This design was run with a modified .lib file in place of the original IHP SG13G2 PDK's. Gate delays, capacitances and power were changed (see the excerpt below), so these are not the results of the original IHP SG13G2. The PDK's .lef, .gds and wire RC files are unchanged.

===== config.mk =====
export PLATFORM = ihp-sg13g2
export DESIGN_NAME = trap_controller
export DESIGN_NICKNAME = d
export VERILOG_FILES = /design/src/rtl/trap_controller.sv
export SDC_FILE = /design/constraint.sdc
export NUM_CORES = 1
export LEC_CHECK = 0
export ABC_CLOCK_PERIOD_IN_PS = 1200
export BUFFER_PORTS_ARGS = -buffer_cell sg13g2_buf_2
export CAP_MARGIN = 20
export CELL_PAD_IN_SITES_DETAIL_PLACEMENT = 1
export CELL_PAD_IN_SITES_GLOBAL_PLACEMENT = 1
export CORE_MARGIN = 24
export CORE_UTILIZATION = 31
export CTS_BUF_LIST = sg13g2_buf_2 sg13g2_buf_4 sg13g2_buf_8
export DETAILED_ROUTE_END_ITERATION = 10
export GPL_ROUTABILITY_DRIVEN = 0
export LIB_FILES = /design/modified/sg13g2_stdcell_typ_1p20V_25C.lib
export PLACE_DENSITY_LB_ADDON = 0.1
export SKIP_LAST_GASP = 1
export SLEW_MARGIN = 15
export SYNTH_ARGS = -nofsm -noshare
export SYNTH_HDL_FRONTEND = slang
export SYNTH_SLANG_ARGS = --single-unit

===== constraint.sdc =====
create_clock -name i_clk -period 1.2 [get_ports i_clk]
set_clock_uncertainty 0.2 [all_clocks]
set_input_delay 0.06 -clock i_clk [delete_from_list [all_inputs] [get_ports i_clk]]
set_output_delay 0.06 -clock i_clk [all_outputs]
set_load 0.01 [all_outputs]

===== src/rtl/trap_controller.sv =====
// trap_controller: sequences synchronous trap entry (ECALL / illegal opcode) and MRET return.
// Latency: trap request -> redirect in 4 cycles (MRET: 3), plus one cycle per busy DRAIN cycle.
// Backpressure: holds in DRAIN while i_mem_busy; o_stall freezes the pipeline for the whole sequence.
//
// Ports:
//   i_clk, i_arstn                 clock, async active-low reset
//   i_valid, i_ecall_instr, i_mret execute-stage request (accepted only in IDLE)
//   i_cause, i_pc                  exception code / PC captured on trap request
//   i_mtvec, i_mepc                CSR values, read combinationally during REDIRECT
//   i_mem_busy                     outstanding data-memory access
//   o_stall, o_flush               pipeline freeze / younger-instruction kill
//   o_csr_we, o_mepc, o_mcause     mepc/mcause write port
//   o_pc_redirect, o_redirect_pc   fetch PC mux override
//   o_trap_cnt                     saturating count of trap entries
module trap_controller #(
    parameter int XLEN  = 64,
    parameter int CNT_W = 16
) (
    input  logic             i_clk,
    input  logic             i_arstn,
    input  logic             i_ecall_instr,
    input  logic [3:0]       i_cause,
    input  logic             i_mret,
    input  logic             i_valid,
    input  logic [XLEN-1:0]  i_pc,
    input  logic [XLEN-1:0]  i_mtvec,
    input  logic [XLEN-1:0]  i_mepc,
    input  logic             i_mem_busy,
    output logic             o_stall,
    output logic             o_flush,
    output logic             o_csr_we,
    output logic [XLEN-1:0]  o_mepc,
    output logic [XLEN-1:0]  o_mcause,
    output logic             o_pc_redirect,
    output logic [XLEN-1:0]  o_redirect_pc,
    output logic [CNT_W-1:0] o_trap_cnt
);

    typedef enum logic [2:0] {
        IDLE     = 3'd0,
        DRAIN    = 3'd1,
        FLUSH    = 3'd2,
        CSR_WR   = 3'd3,
        REDIRECT = 3'd4
    } state_t;

    state_t           state;
    state_t           state_nxt;
    logic             is_trap;
    logic [XLEN-1:0]  epc_q;
    logic [3:0]       cause_q;
    logic [CNT_W-1:0] trap_cnt;
    logic             req_trap;
    logic             req_mret;

    // Requests are only honoured in IDLE; elsewhere the pipeline is frozen.
    assign req_trap = (state == IDLE) && i_valid && i_ecall_instr;
    assign req_mret = (state == IDLE) && i_valid && i_mret && !i_ecall_instr;

    always_ff @(posedge i_clk or negedge i_arstn) begin
        if (!i_arstn) begin
            state    <= IDLE;
            is_trap  <= 1'b0;
            epc_q    <= '0;
            cause_q  <= '0;
            trap_cnt <= '0;
        end else begin
            state <= state_nxt;
            if (req_trap) begin
                epc_q   <= i_pc;
                cause_q <= i_cause;
                is_trap <= 1'b1;
            end else if (req_mret) begin
                is_trap <= 1'b0;
            end
            // Count on the FLUSH -> CSR_WR transition, i.e. on entry to CSR_WR.
            if ((state == FLUSH) && is_trap && (trap_cnt != {CNT_W{1'b1}})) begin
                trap_cnt <= trap_cnt + 1'b1;
            end
        end
    end

    always_comb begin
        state_nxt = state;
        case (state)
            IDLE:     if (req_trap || req_mret) state_nxt = DRAIN;
            DRAIN:    if (!i_mem_busy) state_nxt = FLUSH;
            FLUSH:    state_nxt = is_trap ? CSR_WR : REDIRECT;
            CSR_WR:   state_nxt = REDIRECT;
            REDIRECT: state_nxt = IDLE;
            default:  state_nxt = IDLE;
        endcase
    end

    assign o_stall       = (state != IDLE);
    assign o_flush       = (state == FLUSH);
    assign o_csr_we      = (state == CSR_WR);
    assign o_pc_redirect = (state == REDIRECT);
    assign o_trap_cnt    = trap_cnt;

    // mepc is word-aligned; mcause bit XLEN-1 stays 0 because only exceptions reach here.
    assign o_mepc   = {epc_q[XLEN-1:2], 2'b00};
    assign o_mcause = {{(XLEN-4){1'b0}}, cause_q};

    // Direct-mode vector only: mtvec mode bits are dropped along with mepc's low bits.
    always_comb begin
        o_redirect_pc = '0;
        if (state == REDIRECT) begin
            o_redirect_pc = is_trap ? {i_mtvec[XLEN-1:2], 2'b00}
                                    : {i_mepc[XLEN-1:2], 2'b00};
        end
    end

endmodule


===== ihp-sg13g2_excerpts/config.mk =====
# Some lines of ihp-sg13g2/config.mk
# A value set with ?= is a default, which the design's own settings replace.
export DONT_USE_CELLS += \
sg13g2_lgcp_1 \
sg13g2_sighold \
sg13g2_slgcp_1 \
sg13g2_dfrbp_2
export MIN_ROUTING_LAYER    ?= Metal2
export MAX_ROUTING_LAYER    ?= Metal5

===== ihp-sg13g2_excerpts/tech.lef =====
# Some lines of ihp-sg13g2/lef/sg13g2_tech.lef
LAYER Metal2
  TYPE ROUTING ;
  DIRECTION VERTICAL ;
  PITCH 0.48 ;
  WIDTH 0.20 ;
END Metal2
LAYER Metal3
  TYPE ROUTING ;
  DIRECTION HORIZONTAL ;
  PITCH 0.42 ;
  WIDTH 0.20 ;
END Metal3
LAYER Metal4
  TYPE ROUTING ;
  DIRECTION VERTICAL ;
  PITCH 0.48 ;
  WIDTH 0.20 ;
END Metal4
LAYER Metal5
  TYPE ROUTING ;
  DIRECTION HORIZONTAL ;
  PITCH 0.42 ;
  WIDTH 0.20 ;
END Metal5
# Some lines of ihp-sg13g2/lef/sg13g2_stdcell.lef
SITE CoreSite
  CLASS CORE ;
  SIZE 0.48 BY 3.78 ;
END CoreSite

===== ihp-sg13g2_excerpts/setRC.tcl =====
# Some lines of ihp-sg13g2/setRC.tcl
# kohm/um and pF/um, for estimates until the routed wires are extracted.
set_layer_rc -layer Metal2 -resistance 2.53519E-03 -capacitance 1.69121E-04
set_layer_rc -layer Metal3 -resistance 1.54329E-03 -capacitance 1.82832E-04
set_layer_rc -layer Metal4 -resistance 6.31424E-04 -capacitance 1.66454E-04
set_layer_rc -layer Metal5 -resistance 6.84051E-04 -capacitance 8.57431E-05
set_wire_rc -signal -resistance 2.07259E-03 -capacitance 1.73072E-04
set_wire_rc -clock -resistance 2.48603E-03 -capacitance 1.44812E-04

===== ihp-sg13g2_excerpts/modified/cells.lib =====
/* modified .lib (not the original values) */
/* Excerpt of the modified library that the flow read. Cells: for some kinds of gate, the type with
   the most total area after synthesis of run 1. Some cells of the worst setup path after synthesis
   of run 1 are included. Delay tables are given for some arcs of that path, cut to the rows and
   columns near its slews and loads. Where several tables fit an arc's edges, the slowest sets its
   delay; tables that set no delay on this path are left out. Further tables are examples, with
   their first few index points only. Everything else is left out. */
/* /design/modified/sg13g2_stdcell_typ_1p20V_25C.lib (modified) */
library (sg13g2_stdcell_typ_1p20V_25C) {
  delay_model : table_lookup;
  capacitive_load_unit (1,pf);
  leakage_power_unit : "1pW";
  time_unit : "1ns";
  voltage_unit : "1V";
  nom_voltage : 1.2;
  power_lut_template (POWER_7x7ds1) {
    variable_1 : input_transition_time;
    variable_2 : total_output_net_capacitance;
  }
  lu_table_template (TIMING_DELAY_7x7ds1) {
    variable_1 : input_net_transition;
    variable_2 : total_output_net_capacitance;
  }
  power_lut_template (passive_POWER_7x1ds1) {
    variable_1 : input_transition_time;
  }
  cell (sg13g2_a21oi_1) {
    area : 9.072;
    cell_leakage_power : 75.5548;
    pin (Y) {
      direction : "output";
      function : "!((A1*A2)+B1)";
      timing () {
        related_pin : "A1";
        timing_sense : negative_unate;
        timing_type : combinational;
        cell_rise (TIMING_DELAY_7x7ds1) {
          index_1 ("0.0186, 0.0966");
          index_2 ("0.001, 0.0234");
          values ( \
            "0.0389355, 0.148323", \
            "0.0602977, 0.175264" \
          );
        }
      }
      internal_power () {
        related_pin : "B1";
        rise_power (POWER_7x7ds1) {
          index_1 ("0.0186, 0.0966");
          index_2 ("0.001, 0.0234, 0.039");
          values ( \
            "0.00286621, 0.00343808, 0.00338533", \
            "0.00279024, 0.00312001, 0.0031814" \
          );
        }
      }
    }
    pin (A1) {
      direction : "input";
      capacitance : 0.00334545;
    }
    pin (A2) {
      direction : "input";
      capacitance : 0.00338493;
    }
    pin (B1) {
      direction : "input";
      capacitance : 0.0031949;
    }
  }
  cell (sg13g2_and2_1) {
    area : 9.072;
    cell_leakage_power : 93.5748;
    pin (X) {
      direction : "output";
      function : "(A*B)";
    }
    pin (A) {
      direction : "input";
      capacitance : 0.0033816;
    }
    pin (B) {
      direction : "input";
      capacitance : 0.00337304;
    }
  }
  cell (sg13g2_and3_1) {
    area : 12.7008;
    pin (X) {
      direction : "output";
      function : "(A*B*C)";
      timing () {
        related_pin : "C";
        timing_sense : positive_unate;
        timing_type : combinational;
        cell_rise (TIMING_DELAY_7x7ds1) {
          index_1 ("0.0186, 0.0966");
          index_2 ("0.001, 0.0234, 0.039");
          values ( \
            "0.0844321, 0.146226, 0.182393", \
            "0.10824, 0.170569, 0.206656" \
          );
        }
      }
    }
    pin (A) {
      direction : "input";
      capacitance : 0.00337251;
    }
    pin (B) {
      direction : "input";
      capacitance : 0.00334417;
    }
    pin (C) {
      direction : "input";
      capacitance : 0.0033549;
    }
  }
  cell (sg13g2_buf_1) {
    area : 7.2576;
    cell_leakage_power : 79.4282;
    pin (X) {
      direction : "output";
      function : "A";
    }
    pin (A) {
      direction : "input";
      capacitance : 0.00307821;
    }
  }
  cell (sg13g2_buf_4) {
    area : 14.5152;
    pin (X) {
      direction : "output";
      function : "A";
      timing () {
        related_pin : "A";
        timing_sense : positive_unate;
        timing_type : combinational;
        cell_rise (TIMING_DELAY_7x7ds1) {
          index_1 ("0.0186, 0.0966, 0.174");
          index_2 ("0.001, 0.0936");
          values ( \
            "0.0566902, 0.117178", \
            "0.0900496, 0.151483", \
            "0.113655, 0.177067" \
          );
        }
      }
    }
    pin (A) {
      direction : "input";
      capacitance : 0.00503492;
    }
  }
  cell (sg13g2_dfrbpq_1) {
    area : 48.9888;
    cell_leakage_power : 367.572;
    pin (Q) {
      direction : "output";
      function : "IQ";
      timing () {
        related_pin : "CLK";
        timing_sense : non_unate;
        timing_type : rising_edge;
        cell_rise (TIMING_DELAY_7x7ds1) {
          index_1 ("0.0186, 0.0966");
          index_2 ("0.001, 0.0234, 0.039");
          values ( \
            "0.0844085, 0.11964, 0.143031", \
            "0.104697, 0.140239, 0.163692" \
          );
        }
      }
    }
    pin (CLK) {
      direction : "input";
      capacitance : 0.00321283;
      internal_power () {
        rise_power (passive_POWER_7x1ds1) {
          index_1 ("0.0186, 0.0966");
          values ( \
            "0.0117096, 0.0113001" \
          );
        }
      }
    }
    pin (D) {
      direction : "input";
      capacitance : 0.00164676;
    }
    pin (RESET_B) {
      direction : "input";
      capacitance : 0.00590053;
    }
    ff (IQ,IQN) {
      clear : "RESET_B'";
      clocked_on : "CLK";
      next_state : "D";
    }
  }
  cell (sg13g2_inv_1) {
    area : 5.4432;
    cell_leakage_power : 50.4026;
    pin (Y) {
      direction : "output";
      function : "!(A)";
      timing () {
        related_pin : "A";
        timing_sense : negative_unate;
        timing_type : combinational;
        cell_rise (TIMING_DELAY_7x7ds1) {
          index_1 ("0.0186, 0.0966");
          index_2 ("0.001, 0.0234, 0.039");
          values ( \
            "0.0152179, 0.0628237, 0.0948214", \
            "0.0294767, 0.0942605, 0.127533" \
          );
        }
      }
    }
    pin (A) {
      direction : "input";
      capacitance : 0.00306817;
    }
  }
  cell (sg13g2_mux2_1) {
    area : 18.144;
    cell_leakage_power : 145.34;
    pin (X) {
      direction : "output";
      function : "(!S*A0)+(S*A1)";
      timing () {
        related_pin : "S";
        timing_sense : negative_unate;
        timing_type : combinational;
        when : "(A0 * !A1)";
        cell_fall (TIMING_DELAY_7x7ds1) {
          index_1 ("0.0186, 0.0966");
          index_2 ("0.001, 0.0234");
          values ( \
            "0.115044, 0.169888", \
            "0.142753, 0.197538" \
          );
        }
      }
      internal_power () {
        related_pin : "S";
        rise_power (POWER_7x7ds1) {
          index_1 ("0.0186, 0.0966");
          index_2 ("0.001, 0.0234, 0.039");
          values ( \
            "0.0110737, 0.011538, 0.0115715", \
            "0.0109622, 0.011403, 0.0114743" \
          );
        }
      }
    }
    pin (A0) {
      direction : "input";
      capacitance : 0.00316983;
    }
    pin (A1) {
      direction : "input";
      capacitance : 0.00328846;
    }
    pin (S) {
      direction : "input";
      capacitance : 0.00575735;
    }
  }
  cell (sg13g2_nand2_1) {
    area : 7.2576;
    cell_leakage_power : 81.2456;
    pin (Y) {
      direction : "output";
      function : "!(A*B)";
      timing () {
        related_pin : "A";
        timing_sense : negative_unate;
        timing_type : combinational;
        cell_rise (TIMING_DELAY_7x7ds1) {
          index_1 ("0.0186, 0.0966");
          index_2 ("0.001, 0.0234");
          values ( \
            "0.0131764, 0.050379", \
            "0.0253492, 0.0751175" \
          );
        }
      }
    }
    pin (A) {
      direction : "input";
      capacitance : 0.00424232;
    }
    pin (B) {
      direction : "input";
      capacitance : 0.00437784;
    }
  }
  cell (sg13g2_nor2b_1) {
    area : 9.072;
    cell_leakage_power : 101.601;
    pin (Y) {
      direction : "output";
      function : "!(A+!B_N)";
      timing () {
        related_pin : "A";
        timing_sense : negative_unate;
        timing_type : combinational;
        cell_rise (TIMING_DELAY_7x7ds1) {
          index_1 ("0.0186, 0.0966, 0.174");
          index_2 ("0.001, 0.0234");
          values ( \
            "0.0254318, 0.121023", \
            "0.041943, 0.146419", \
            "0.0508437, 0.170497" \
          );
        }
      }
    }
    pin (A) {
      direction : "input";
      capacitance : 0.00412211;
    }
    pin (B_N) {
      direction : "input";
      capacitance : 0.00319496;
    }
  }
  cell (sg13g2_o21ai_1) {
    area : 9.072;
    cell_leakage_power : 145.636;
    pin (Y) {
      direction : "output";
      function : "!((A1+A2)*B1)";
      timing () {
        related_pin : "A1";
        timing_sense : negative_unate;
        timing_type : combinational;
        cell_rise (TIMING_DELAY_7x7ds1) {
          index_1 ("0.0186, 0.0966");
          index_2 ("0.001, 0.0234");
          values ( \
            "0.0447838, 0.14983", \
            "0.0638834, 0.171541" \
          );
        }
      }
    }
    pin (A1) {
      direction : "input";
      capacitance : 0.00428187;
    }
    pin (A2) {
      direction : "input";
      capacitance : 0.00424256;
    }
    pin (B1) {
      direction : "input";
      capacitance : 0.00407623;
    }
  }
  cell (sg13g2_tielo) {
    area : 7.2576;
    cell_leakage_power : 62.4758;
    pin (L_LO) {
      direction : "output";
      function : "0";
    }
  }
  cell (sg13g2_xor2_1) {
    area : 14.5152;
    cell_leakage_power : 110.89;
    pin (X) {
      direction : "output";
      function : "(A^B)";
      timing () {
        related_pin : "A";
        timing_sense : non_unate;
        timing_type : combinational;
        cell_rise (TIMING_DELAY_7x7ds1) {
          index_1 ("0.0186, 0.0966, 0.174");
          index_2 ("0.001, 0.0234");
          values ( \
            "0.046981, 0.152534", \
            "0.0698717, 0.179014", \
            "0.08388, 0.201304" \
          );
        }
      }
    }
    pin (A) {
      direction : "input";
      capacitance : 0.00718159;
    }
    pin (B) {
      direction : "input";
      capacitance : 0.00641951;
    }
  }
}

(results with the modified .lib)
### Use of the excerpt's cells after synthesis of run 1

Cells by type:

| cell type | count | area of all instances (µm²) |
|---|---|---|
| dfrbpq_1 | 86 | 4213.0 |
| mux2_1 | 68 | 1233.8 |
| a21oi_1 | 75 | 680.4 |
| buf_1 | 84 | 609.6 |
| nor2b_1 | 64 | 580.6 |
| buf_4 | 5 | 72.6 |
| nand2_1 | 9 | 65.3 |
| and2_1 | 5 | 45.4 |
| xor2_1 | 3 | 43.5 |
| inv_1 | 6 | 32.7 |
| o21ai_1 | 2 | 18.1 |
| and3_1 | 1 | 12.7 |
| tielo | 1 | 7.3 |
| types not in the excerpt (15) | 107 | 943.5 |
| total | 516 | 8558.5 |

### Worst setup path after synthesis of run 1, arc by arc

OpenSTA, ideal clock, no wires.

| launch | value |
|---|---|
| path type | flip-flop to flip-flop |
| clock arrival at the launching flip-flop | 0.0000 ns |

Arc by arc:

| cell type | timing arc | edges | input transition (ns) | load capacitance (pF) | cell delay (ns) |
|---|---|---|---|---|---|
| dfrbpq_1 | CLK -> Q | rise -> rise | 0.0000 | 0.0243 | 0.1161 |
| and4_1 | C -> X | rise -> rise | 0.0577 | 0.0126 | 0.1582 |
| and3_1 | C -> X | rise -> rise | 0.0619 | 0.0052 | 0.1094 |
| buf_4 | A -> X | rise -> rise | 0.0351 | 0.0226 | 0.0779 |
| and3_2 | C -> X | rise -> rise | 0.0322 | 0.0090 | 0.1195 |
| mux2_1 | S -> X | rise -> fall | 0.0380 | 0.0017 | 0.1236 |

| at the end point | value |
|---|---|
| data arrival time | 0.7046 ns |
| data required time | 0.9351 ns |
| slack | 0.2305 ns |

(results with the modified .lib)
==> impl_metrics.ini, run 1 <==
[cells_and_area]
multi_input_area_mm2 = 0.00353
seq_area_mm2 = 0.00421
final_util_pct = 51.0
final_area_mm2 = 0.0138
fillers = 1879
drive_gt1_share_pct = 40.8
diodes = 0
fin_nets = 1197
syn_to_final_growth_pct = 60.9

[synthesis]
yosysTopAreaCell = dfrbpq_1
ys_seq_elements = 86
ys_seq_area_share_pct = 49.2
netlist_top_cells_area = dfrbpq_1 49%, mux2_1 14%, a21oi_1 7.9%, buf_1 7.1%, nor2b_1 6.8%
yosysWarnings = 1
synth_most_common_cell = dfrbpq_1
ys_types = 28
netlist_area_mm2 = 0.00856
synth_cells = 516
ys.flop_type = dfrbpq_1
synth_common_cells = 86 x dfrbpq_1, 84 x buf_1, 75 x a21oi_1, 70 x nor2_1, 68 x mux2_1
synth_top_area_share_pct = 49.2
synth_area_per_cell_um2 = 16.6

[pwr]
seqPwrFrac_pct = 44.8
finalPower_w = 0.0146
p_switching_w = 0.00403
powerDensity_mw_per_mm2 = 1060
ir_drop_mv = 13.7
p_leak_nw = 825
pwr-share-comb_pct = 39.1
swShare_pct = 27.6
power.internal_w = 0.0106
power_frac_clock_pct = 16.2

[sta]
finalSetupViolations = 0
fin_crit_sh_pct = 96.2
setup_tns_ns = 0
drv_fanout = 1
grt_setup_unrepaired = yes
tightest_slew_ns = 0.208
hold_violations = 4
slew_viol_final = 0
fmax_ghz = 0.866
slew_headroom_pct = 91.7
fin_hold_ws_ns = -0.00119
fin_crit_ns = 1.15

[critical_path]
r2r_start = state[1]
path_class = flip-flop to flip-flop
crit_start = state[1]
end_kind = flip-flop
cp.arrival_ns = 1.08
r2r_slack_ns = 0.05
max_stage_delay_ns = 0.32
path_max_fanout = 7
slowest_stage = dlygate4sd3_1
startpoint_type = flip-flop
worstRegToRegCells = 5
path_cells = nor3_2 -> nand3_1 -> buf_4 -> mux2_1 -> dlygate4sd3_1
worstPathRequired_ns = 1.13
r2r_end = epc_q[28]

[placed_design]
portBuffers = 343
postPlaceCellArea_mm2 = 0.0118
hpwlAfterDp_um = 29600

[worst_hold_path]
holdPathEnd = epc_q[8]
hold_depth = 1
min-delay-start = epc_q[8]
holdCritPathClass = flip-flop to flip-flop

[clock_network]
clk-insertion-delay-late_ns = 0.20
path_clk_slew_ns = 0.02
cts_num_sinks = 86
cts_root_buffer = buf_8
cts-buffers-inserted = 17
cts_tree = done
htree_levels = 4
cts.path.max_buffers = 2

[global_route]
grt_overflow = 0
grt_usage_pct = 9.91
antenna_found_initial = 0
grt_pass1_wl_um = 48700
grt_max_degree = 17
grt_pass1_vias = 5557

[floorplanning]
dieArea_mm2 = 0.0459
taps = 0
die_y_um = 214
fp-row-count = 43
die_w_um = 214
start_util_pct = 31.7
io-pin-count = 414
core_region_area_mm2 = 0.0270

[route]
drc = 0
dr_total_vias = 5115
ant_nets = 0
viasPerCell = 5.10
wl_per_cell_um = 35.8
firstDrtPassIters = 4
dr.first_iter.drc_count = 241
wl_um = 35900

[run]
maxCapViolations = 0

[outcome]
violations = hold timing, fanout limit
status = finished, violations left
-- worst max-delay path, delay by kind of cell (launching register included) --
kind                   cells  cell delay (ns)
buffers and inverters      2             0.43
muxes                      1             0.11
and+or+nand+nor            2             0.21
DFF                        1             0.13
-- placed cells by master, fill, tap and decap left out, drive strengths merged --
cell type,instances
nor2,70
tielo,64
dfrbpq,86
nand2,9
nand3,7
nand4,2
and3,2
a21oi,75
a21o,1
nand3b,1
and2,5
dlygate4sd3,83
inv,6
o21ai,2
nor4,5
and4,2
nand2b,3
xnor2,2
buf,438
mux2,68
xor2,3
nor2b,65
nor3,4
-- worst max-delay path by stage --
stage,endpoint,slack (ns),cells after the start
2_1_floorplan,o_trap_cnt[14],0.23,5
3_3_place_gp,epc_q[49],0.17,5
3_5_place_dp,epc_q[31],0.16,5
4_1_cts,o_redirect_pc[43],0.01,7
5_1_grt,epc_q[28],-0.04,5
6_report,epc_q[28],0.05,5
-- through the flow --
step / hold WS (ns) / cells / setup WS, ns
2_1_floorplan: -0.0876 / 579 / 0.230
3_3_place_gp: -0.0314 / 889 / 0.174
3_5_place_dp: -0.0307 / 889 / 0.164
4_1_cts: 0.0000834 / 999 / 0.00986
5_1_grt: 0.00261 / 1003 / -0.0360
6_report: -0.00119 / 1003 / 0.0456
-- repair_timing --
action,in CTS,in global routing
endpoints found under the setup margin,24,53
pin swaps,0,2
gates resized for setup,5,16
hold buffers,83,0
hold endpoints to repair,96,0
setup buffers,0,4
-- state kept, by name, summed over array words and instances, names as in the netlist --
register    flops
o_trap_cnt     16
is_trap         1
state           3
cause_q         4
epc_q          62
-- kinds of logic (layout without fill, tap and decap cells) --
group                  after synthesis  in the layout  share of synthesized area [%]
flip-flops                          86             86                           49.2
other                                1             64                         0.0848
buffers and inverters              103            527                           9.54
AND/OR/NAND/NOR                    175            175                           17.6
XOR/XNOR                             5              5                          0.848
multiplexers                        68             68                           14.4
AO/OA/AOI/OAI                       78             78                           8.31
-- layout make-up --
cell class / instances / area share, %
inverters: 6 / 0.237
flip-flops and latches: 86 / 30.6
tie cells: 64 / 3.37
repair buffers: 494 / 36.6
clock buffers: 27 / 3.57
multi-input cells: 326 / 25.6
-- power by group through the flow --
stage                     combinational (W)  clock (W)  sequential [W]
after global placement              0.00505          0         0.00653
after detailed placement            0.00517          0         0.00653
after global routing                0.00613    0.00250         0.00666
after CTS                           0.00554    0.00240         0.00653
after floorplan                     0.00267          0         0.00658
final                               0.00571    0.00236         0.00654
-- metal layers --
metal | global-route usage [%] | up-vias | part of all wire [%] | routed length [um]
Metal1 | - | 2622 | - | -
Metal2 | 23.2 | 2442 | 50 | 18100
Metal3 | 17.0 | 51 | 49 | 17600
Metal4 | 0.0777 | 0 | 0.73 | 261
Metal5 | 0 | - | 0 | 0
Note: power is estimated with default switching activity, not from simulation.
==> run 2: changes to the inputs <==
--- a/config.mk
+++ b/config.mk
@@ -10,7 +10,6 @@
 export CAP_MARGIN = 20
 export CELL_PAD_IN_SITES_DETAIL_PLACEMENT = 1
 export CELL_PAD_IN_SITES_GLOBAL_PLACEMENT = 1
-export CORE_MARGIN = 24
 export CORE_UTILIZATION = 31
 export CTS_BUF_LIST = sg13g2_buf_2 sg13g2_buf_4 sg13g2_buf_8
 export DETAILED_ROUTE_END_ITERATION = 10
(results with the modified .lib)
==> run 2 against run 1 <==
  * The flow still finishes with violations (hold timing, fanout limit)
  * Flip-flop and latch count did not move
  * Critical endpoint is now o_redirect_pc[34]
  * Count of clock-buffer cells in the layout did not move
  * First-iteration DRC count fell by 28%
  * Total power fell by 1.5%
  * Fmax rose by 0.43%
==> impl_metrics.ini, run 2 (same netlist as run 1, synthesis figures left out) <==
[critical_path]
path_class = flip-flop to output port
path_max_fanout = 8
cp_top_family = buffers and inverters
path_cells = buf_2 -> buf_2 -> buf_1 -> a21oi_1 -> nor2_1 -> buf_2
critical_path_buf_inv_count = 4
r2r_slack_ns = 0.14
cpMostUsedCell = buf_2
cp.arrival_ns = 0.89
slowest_stage = dfrbpq_1
max_stage_delay_ns = 0.14
worstPathRequired_ns = 0.94
end_kind = output port
startpoint_type = flip-flop

[route]
ant_nets = 0
wl_um = 32400
wl_per_cell_um = 32.3
dr.first_iter.drc_count = 174
viasPerCell = 5.03
firstDrtPassIters = 4
dr_total_vias = 5047
drc = 0

[floorplanning]
die_w_um = 201
die_y_um = 201
fp-row-count = 43
dieArea_mm2 = 0.0405
start_util_pct = 31.8
io-pin-count = 414
core_region_area_mm2 = 0.0269
taps = 0

[sta]
hold_violations = 10
fmax_ghz = 0.870
slew_viol_final = 0
slew_headroom_pct = 91.8
fin_crit_sh_pct = 95.8
grt_setup_unrepaired = yes
finalSetupViolations = 0
drv_fanout = 1
tightest_slew_ns = 0.206
fin_hold_ws_ns = -0.00189
fin_crit_ns = 1.15
setup_tns_ns = 0

[pwr]
p_leak_nw = 827
powerDensity_mw_per_mm2 = 1050
ir_drop_mv = 21.5

[clock_network]
cts.path.max_buffers = 2
path_clk_slew_ns = 0.03
htree_levels = 4
cts-buffers-inserted = 17
cts_num_sinks = 86
clk-insertion-delay-late_ns = 0.19
cts_tree = done
cts_root_buffer = buf_8

[placed_design]
hpwlAfterDp_um = 27000
dp_cells = 896
postPlaceCellArea_mm2 = 0.0119
portBuffers = 343

[cells_and_area]
largest_reg_flops = 62
fin_nets = 1197
final_util_pct = 51.0
regMostFlops = epc_q
mostFrequentLayoutCells = 369 x buf_2, 86 x dfrbpq_1, 77 x dlygate4sd3_1
multi_input_area_mm2 = 0.00353
drive_gt1_share_pct = 39.7
finalNonFillerCells = 1003
final_common_cell = buf_2
final_area_mm2 = 0.0137
seq_area_mm2 = 0.00421
diodes = 0
syn_to_final_growth_pct = 60.2
fillers = 1885

[global_route]
grt_usage_pct = 10.1
grt_overflow = 0
antenna_found_initial = 0
grt_pass1_vias = 5520
grt_pass1_wl_um = 44900
grt_max_degree = 17

[outcome]
violations = hold timing, fanout limit
status = finished, violations left

[run]
maxCapViolations = 0

[worst_hold_path]
holdCritPathClass = flip-flop to flip-flop
==> run 2: worst register-to-register path, stage delays in order, from the launching register on <==
cell      delay, ns
dfrbpq_1       0.14
and4_1         0.16
nand3_1        0.18
nor4_1         0.15
mux2_1         0.16
==> run 2: layout make-up <==
cell class | instances | share of cell area (%)
Clock buffer | 27 | 3.59
Tie cell | 64 | 3.39
Sequential cell | 86 | 30.7
Multi-Input combinational cell | 326 | 25.7
Inverter | 6 | 0.238
Timing Repair Buffer | 494 | 36.4
==> run 2: what timing repair did <==
| action | in CTS | in global routing |
|---|---|---|
| resized for setup | 2 | 4 |
| endpoints found under the hold margin | 92 | 0 |
| hold buffers | 77 | 0 |
| setup buffers | 0 | 3 |
| setup endpoints to repair | 23 | 28 |
==> run 2: metrics by stage <==
step / total power, W / worst slack [ns]
floorplan: 0.00925 / 0.230
global placement: 0.0116 / 0.178
detailed placement: 0.0118 / 0.140
CTS: 0.0144 / -0.00172
global route: 0.0150 / -0.0187
finish: 0.0144 / 0.0505
==> run 2: worst paths after layout <==
| check | start | endpoint | cells after the start |
|---|---|---|---|
| setup / recovery | is_trap | o_redirect_pc[34] | 6 |
| hold / removal | epc_q[13] | epc_q[13] | 1 |
| setup reg to reg | o_trap_cnt[0] | o_trap_cnt[12] | 4 |
| hold reg to reg | epc_q[13] | epc_q[13] | 1 |
| max in group asynchronous | i_arstn | epc_q[58] | 4 |
| min in group asynchronous | i_arstn | epc_q[41] | 2 |
==> run 2: where the power goes <==
part	switching, W	internal, W
clock network	0.000851	0.00151
registers	0.000640	0.00592
logic	0.00248	0.00298
total	0.00397	0.0104
==> run 2: routing by layer <==
metal   track usage, %  vias to the layer above  wire length, um
Metal2            25.0                     2365            17200
Metal5               0                        -                0
Metal4           0.232                        0              358
Metal1               -                     2630                -
Metal3            16.2                       52            14800
==> run 3: changes to the inputs <==
--- a/config.mk
+++ b/config.mk
@@ -5,12 +5,12 @@
 export SDC_FILE = /design/constraint.sdc
 export NUM_CORES = 1
 export LEC_CHECK = 0
-export ABC_CLOCK_PERIOD_IN_PS = 1200
+export ABC_CLOCK_PERIOD_IN_PS = 1400
 export BUFFER_PORTS_ARGS = -buffer_cell sg13g2_buf_2
 export CAP_MARGIN = 20
 export CELL_PAD_IN_SITES_DETAIL_PLACEMENT = 1
 export CELL_PAD_IN_SITES_GLOBAL_PLACEMENT = 1
-export CORE_UTILIZATION = 31
+export CORE_UTILIZATION = 33
 export CTS_BUF_LIST = sg13g2_buf_2 sg13g2_buf_4 sg13g2_buf_8
 export DETAILED_ROUTE_END_ITERATION = 10
 export GPL_ROUTABILITY_DRIVEN = 0
==> constraint.sdc (replaced) <==
create_clock -name i_clk -period 1.4 [get_ports i_clk]
set_clock_uncertainty 0.2 [all_clocks]
set_input_delay 0.07 -clock i_clk [delete_from_list [all_inputs] [get_ports i_clk]]
set_output_delay 0.07 -clock i_clk [all_outputs]
set_load 0.01 [all_outputs]
(results with the modified .lib)
==> run 3 against run 2 <==
  * Sequential power is 14% lower
  * Non-clock buffer count is 9 lower
  * Via count is 2.3% lower
  * Wire length is 3.1% lower
  * Design area is 0.54% lower
  * Combinational power is 15% lower
  * Critical path depth is 2 higher
  * Global-route usage is 0.44 points higher
  * The flow still finishes with violations (hold timing, fanout limit)
  * Register-to-register slack better by 0.04 ns
  * Clock power is 15% lower
==> impl_metrics.ini, run 3 (same netlist as run 1, synthesis figures left out) <==
[clock_network]
cts-buffers-inserted = 17
path_clk_slew_ns = 0.02
cts_tree = done
cts_num_sinks = 86
cts.path.max_buffers = 2
post-cts-setup-buffers = 0
clk-insertion-delay-late_ns = 0.20
cts_root_buffer = buf_8
htree_levels = 4

[critical_path]
cp.arrival_ns = 1.25
slowest_stage = dlygate4sd3_1
path_max_fanout = 2
critical_path_buf_inv_count = 4
crit_start = i_mret
end_kind = flip-flop
worstPathRequired_ns = 1.33
worstRegToRegCells = 6
r2r_start = state[0]
r2r_slack_ns = 0.18
r2r_end = is_trap
startpoint_type = input port
cp_top_family = buffers and inverters
max_stage_delay_ns = 0.31
cpMostUsedCell = dlygate4sd3_1
path_class = input port to flip-flop
path_cells = dlygate4sd3_1 -> buf_2 -> o21ai_1 -> dlygate4sd3_1 -> o21ai_1 -> nand2b_1 -> a21oi_1 -> dlygate4sd3_1

[global_route]
grt_overflow = 0
antenna_found_initial = 0
grt_pass1_wl_um = 44700
grt_max_degree = 17
grt_pass1_vias = 5469
grt_usage_pct = 10.6

[cells_and_area]
regMostFlops = epc_q
fin_nets = 1188
syn_to_final_growth_pct = 59.4
fillers = 1795
final_common_cell = buf_2
drive_gt1_share_pct = 38.3
multi_input_area_mm2 = 0.00352
mostFrequentLayoutCells = 357 x buf_2, 86 x dfrbpq_1, 83 x dlygate4sd3_1
finalNonFillerCells = 994
seq_area_mm2 = 0.00421
diodes = 0
largest_reg_flops = 62

[pwr]
ir_drop_mv = 18.9
p_switching_w = 0.00335
power.internal_w = 0.00892
powerDensity_mw_per_mm2 = 900
seqPwrFrac_pct = 45.7
power_frac_clock_pct = 16.4
finalPower_w = 0.0123
swShare_pct = 27.3
pwr-share-comb_pct = 37.9
p_leak_nw = 723

[placed_design]
dp_cells = 884
hpwlAfterDp_um = 25700
portBuffers = 343

[sta]
fin_hold_ws_ns = -0.00240
fin_crit_ns = 1.32
slew_headroom_pct = 91.3
finalSetupViolations = 0
drv_fanout = 1
slew_viol_final = 0
grt_setup_unrepaired = no
fmax_ghz = 0.759
setup_tns_ns = 0
fin_crit_sh_pct = 94.1
hold_violations = 5
tightest_slew_ns = 0.217

[worst_hold_path]
holdCritPathClass = flip-flop to flip-flop
hold_depth = 1
holdPathEnd = epc_q[51]
min-delay-start = epc_q[51]

[route]
drc = 0
wl_um = 31300
firstDrtPassIters = 4
dr_total_vias = 4929
viasPerCell = 4.96
dr.first_iter.drc_count = 191
ant_nets = 0
wl_per_cell_um = 31.5

[run]
maxCapViolations = 0

[floorplanning]
die_y_um = 196
dieArea_mm2 = 0.0384
die_w_um = 196
fp-row-count = 42
taps = 0
start_util_pct = 33.6
core_region_area_mm2 = 0.0255
io-pin-count = 414

[outcome]
status = finished, violations left
violations = hold timing, fanout limit
## run 3: cell types whose count changed in the layout (fill, tap and decap cells not counted), sizes merged
cell	delta
buf	-15
dlygate4sd3	+6
## run 3: what timing repair did
item,in CTS,in global routing
hold buffers,83,0
gates resized for setup,0,0
endpoints found under the hold margin,90,0
## run 3: how the worst max path moves through the flow
stage          cells past startpoint           endpoint  slack [ns]
2_1_floorplan                      5     o_trap_cnt[14]        0.43
3_3_place_gp                       5          epc_q[31]        0.32
3_5_place_dp                       6          epc_q[48]        0.24
4_1_cts                            7  o_redirect_pc[10]        0.10
5_1_grt                            7  o_redirect_pc[10]        0.01
6_report                           8           state[0]        0.08
## run 3: cell type report
type / instances / share of cell area (%)
timing repair buffer: 485 / 36.0
tie: 64 / 3.41
sequential: 86 / 30.9
clock buffer: 27 / 3.60
multi-input combinational: 326 / 25.8
inverter: 6 / 0.239
## run 3: routing by layer
| layer | track usage, % | routed length, um | part of all wire (%) |
|---|---|---|---|
| Metal5 | 0 | 0 | 0 |
| Metal4 | 0.196 | 556 | 1.8 |
| Metal3 | 16.9 | 14300 | 46 |
| Metal2 | 26.2 | 16500 | 53 |
## run 3: power groups by stage
stage | logic (W) | registers, W | clock network [W]
2_1_floorplan | 0.00229 | 0.00564 | 0
3_3_place_gp | 0.00422 | 0.00560 | 0
3_5_place_dp | 0.00435 | 0.00561 | 0
4_1_cts | 0.00462 | 0.00561 | 0.00204
5_1_grt | 0.00500 | 0.00572 | 0.00213
6_report | 0.00465 | 0.00561 | 0.00202
## run 3: per-stage QoR
step	cell area [um^2]	setup WS [ns]	utilization, %
6_report	13600	0.0824	53.6
5_1_grt	13600	0.0145	53.6
4_1_cts	13600	0.103	53.6
3_5_place_dp	11800	0.239	46.3
3_3_place_gp	11800	0.318	46.3
2_1_floorplan	9020	0.430	-
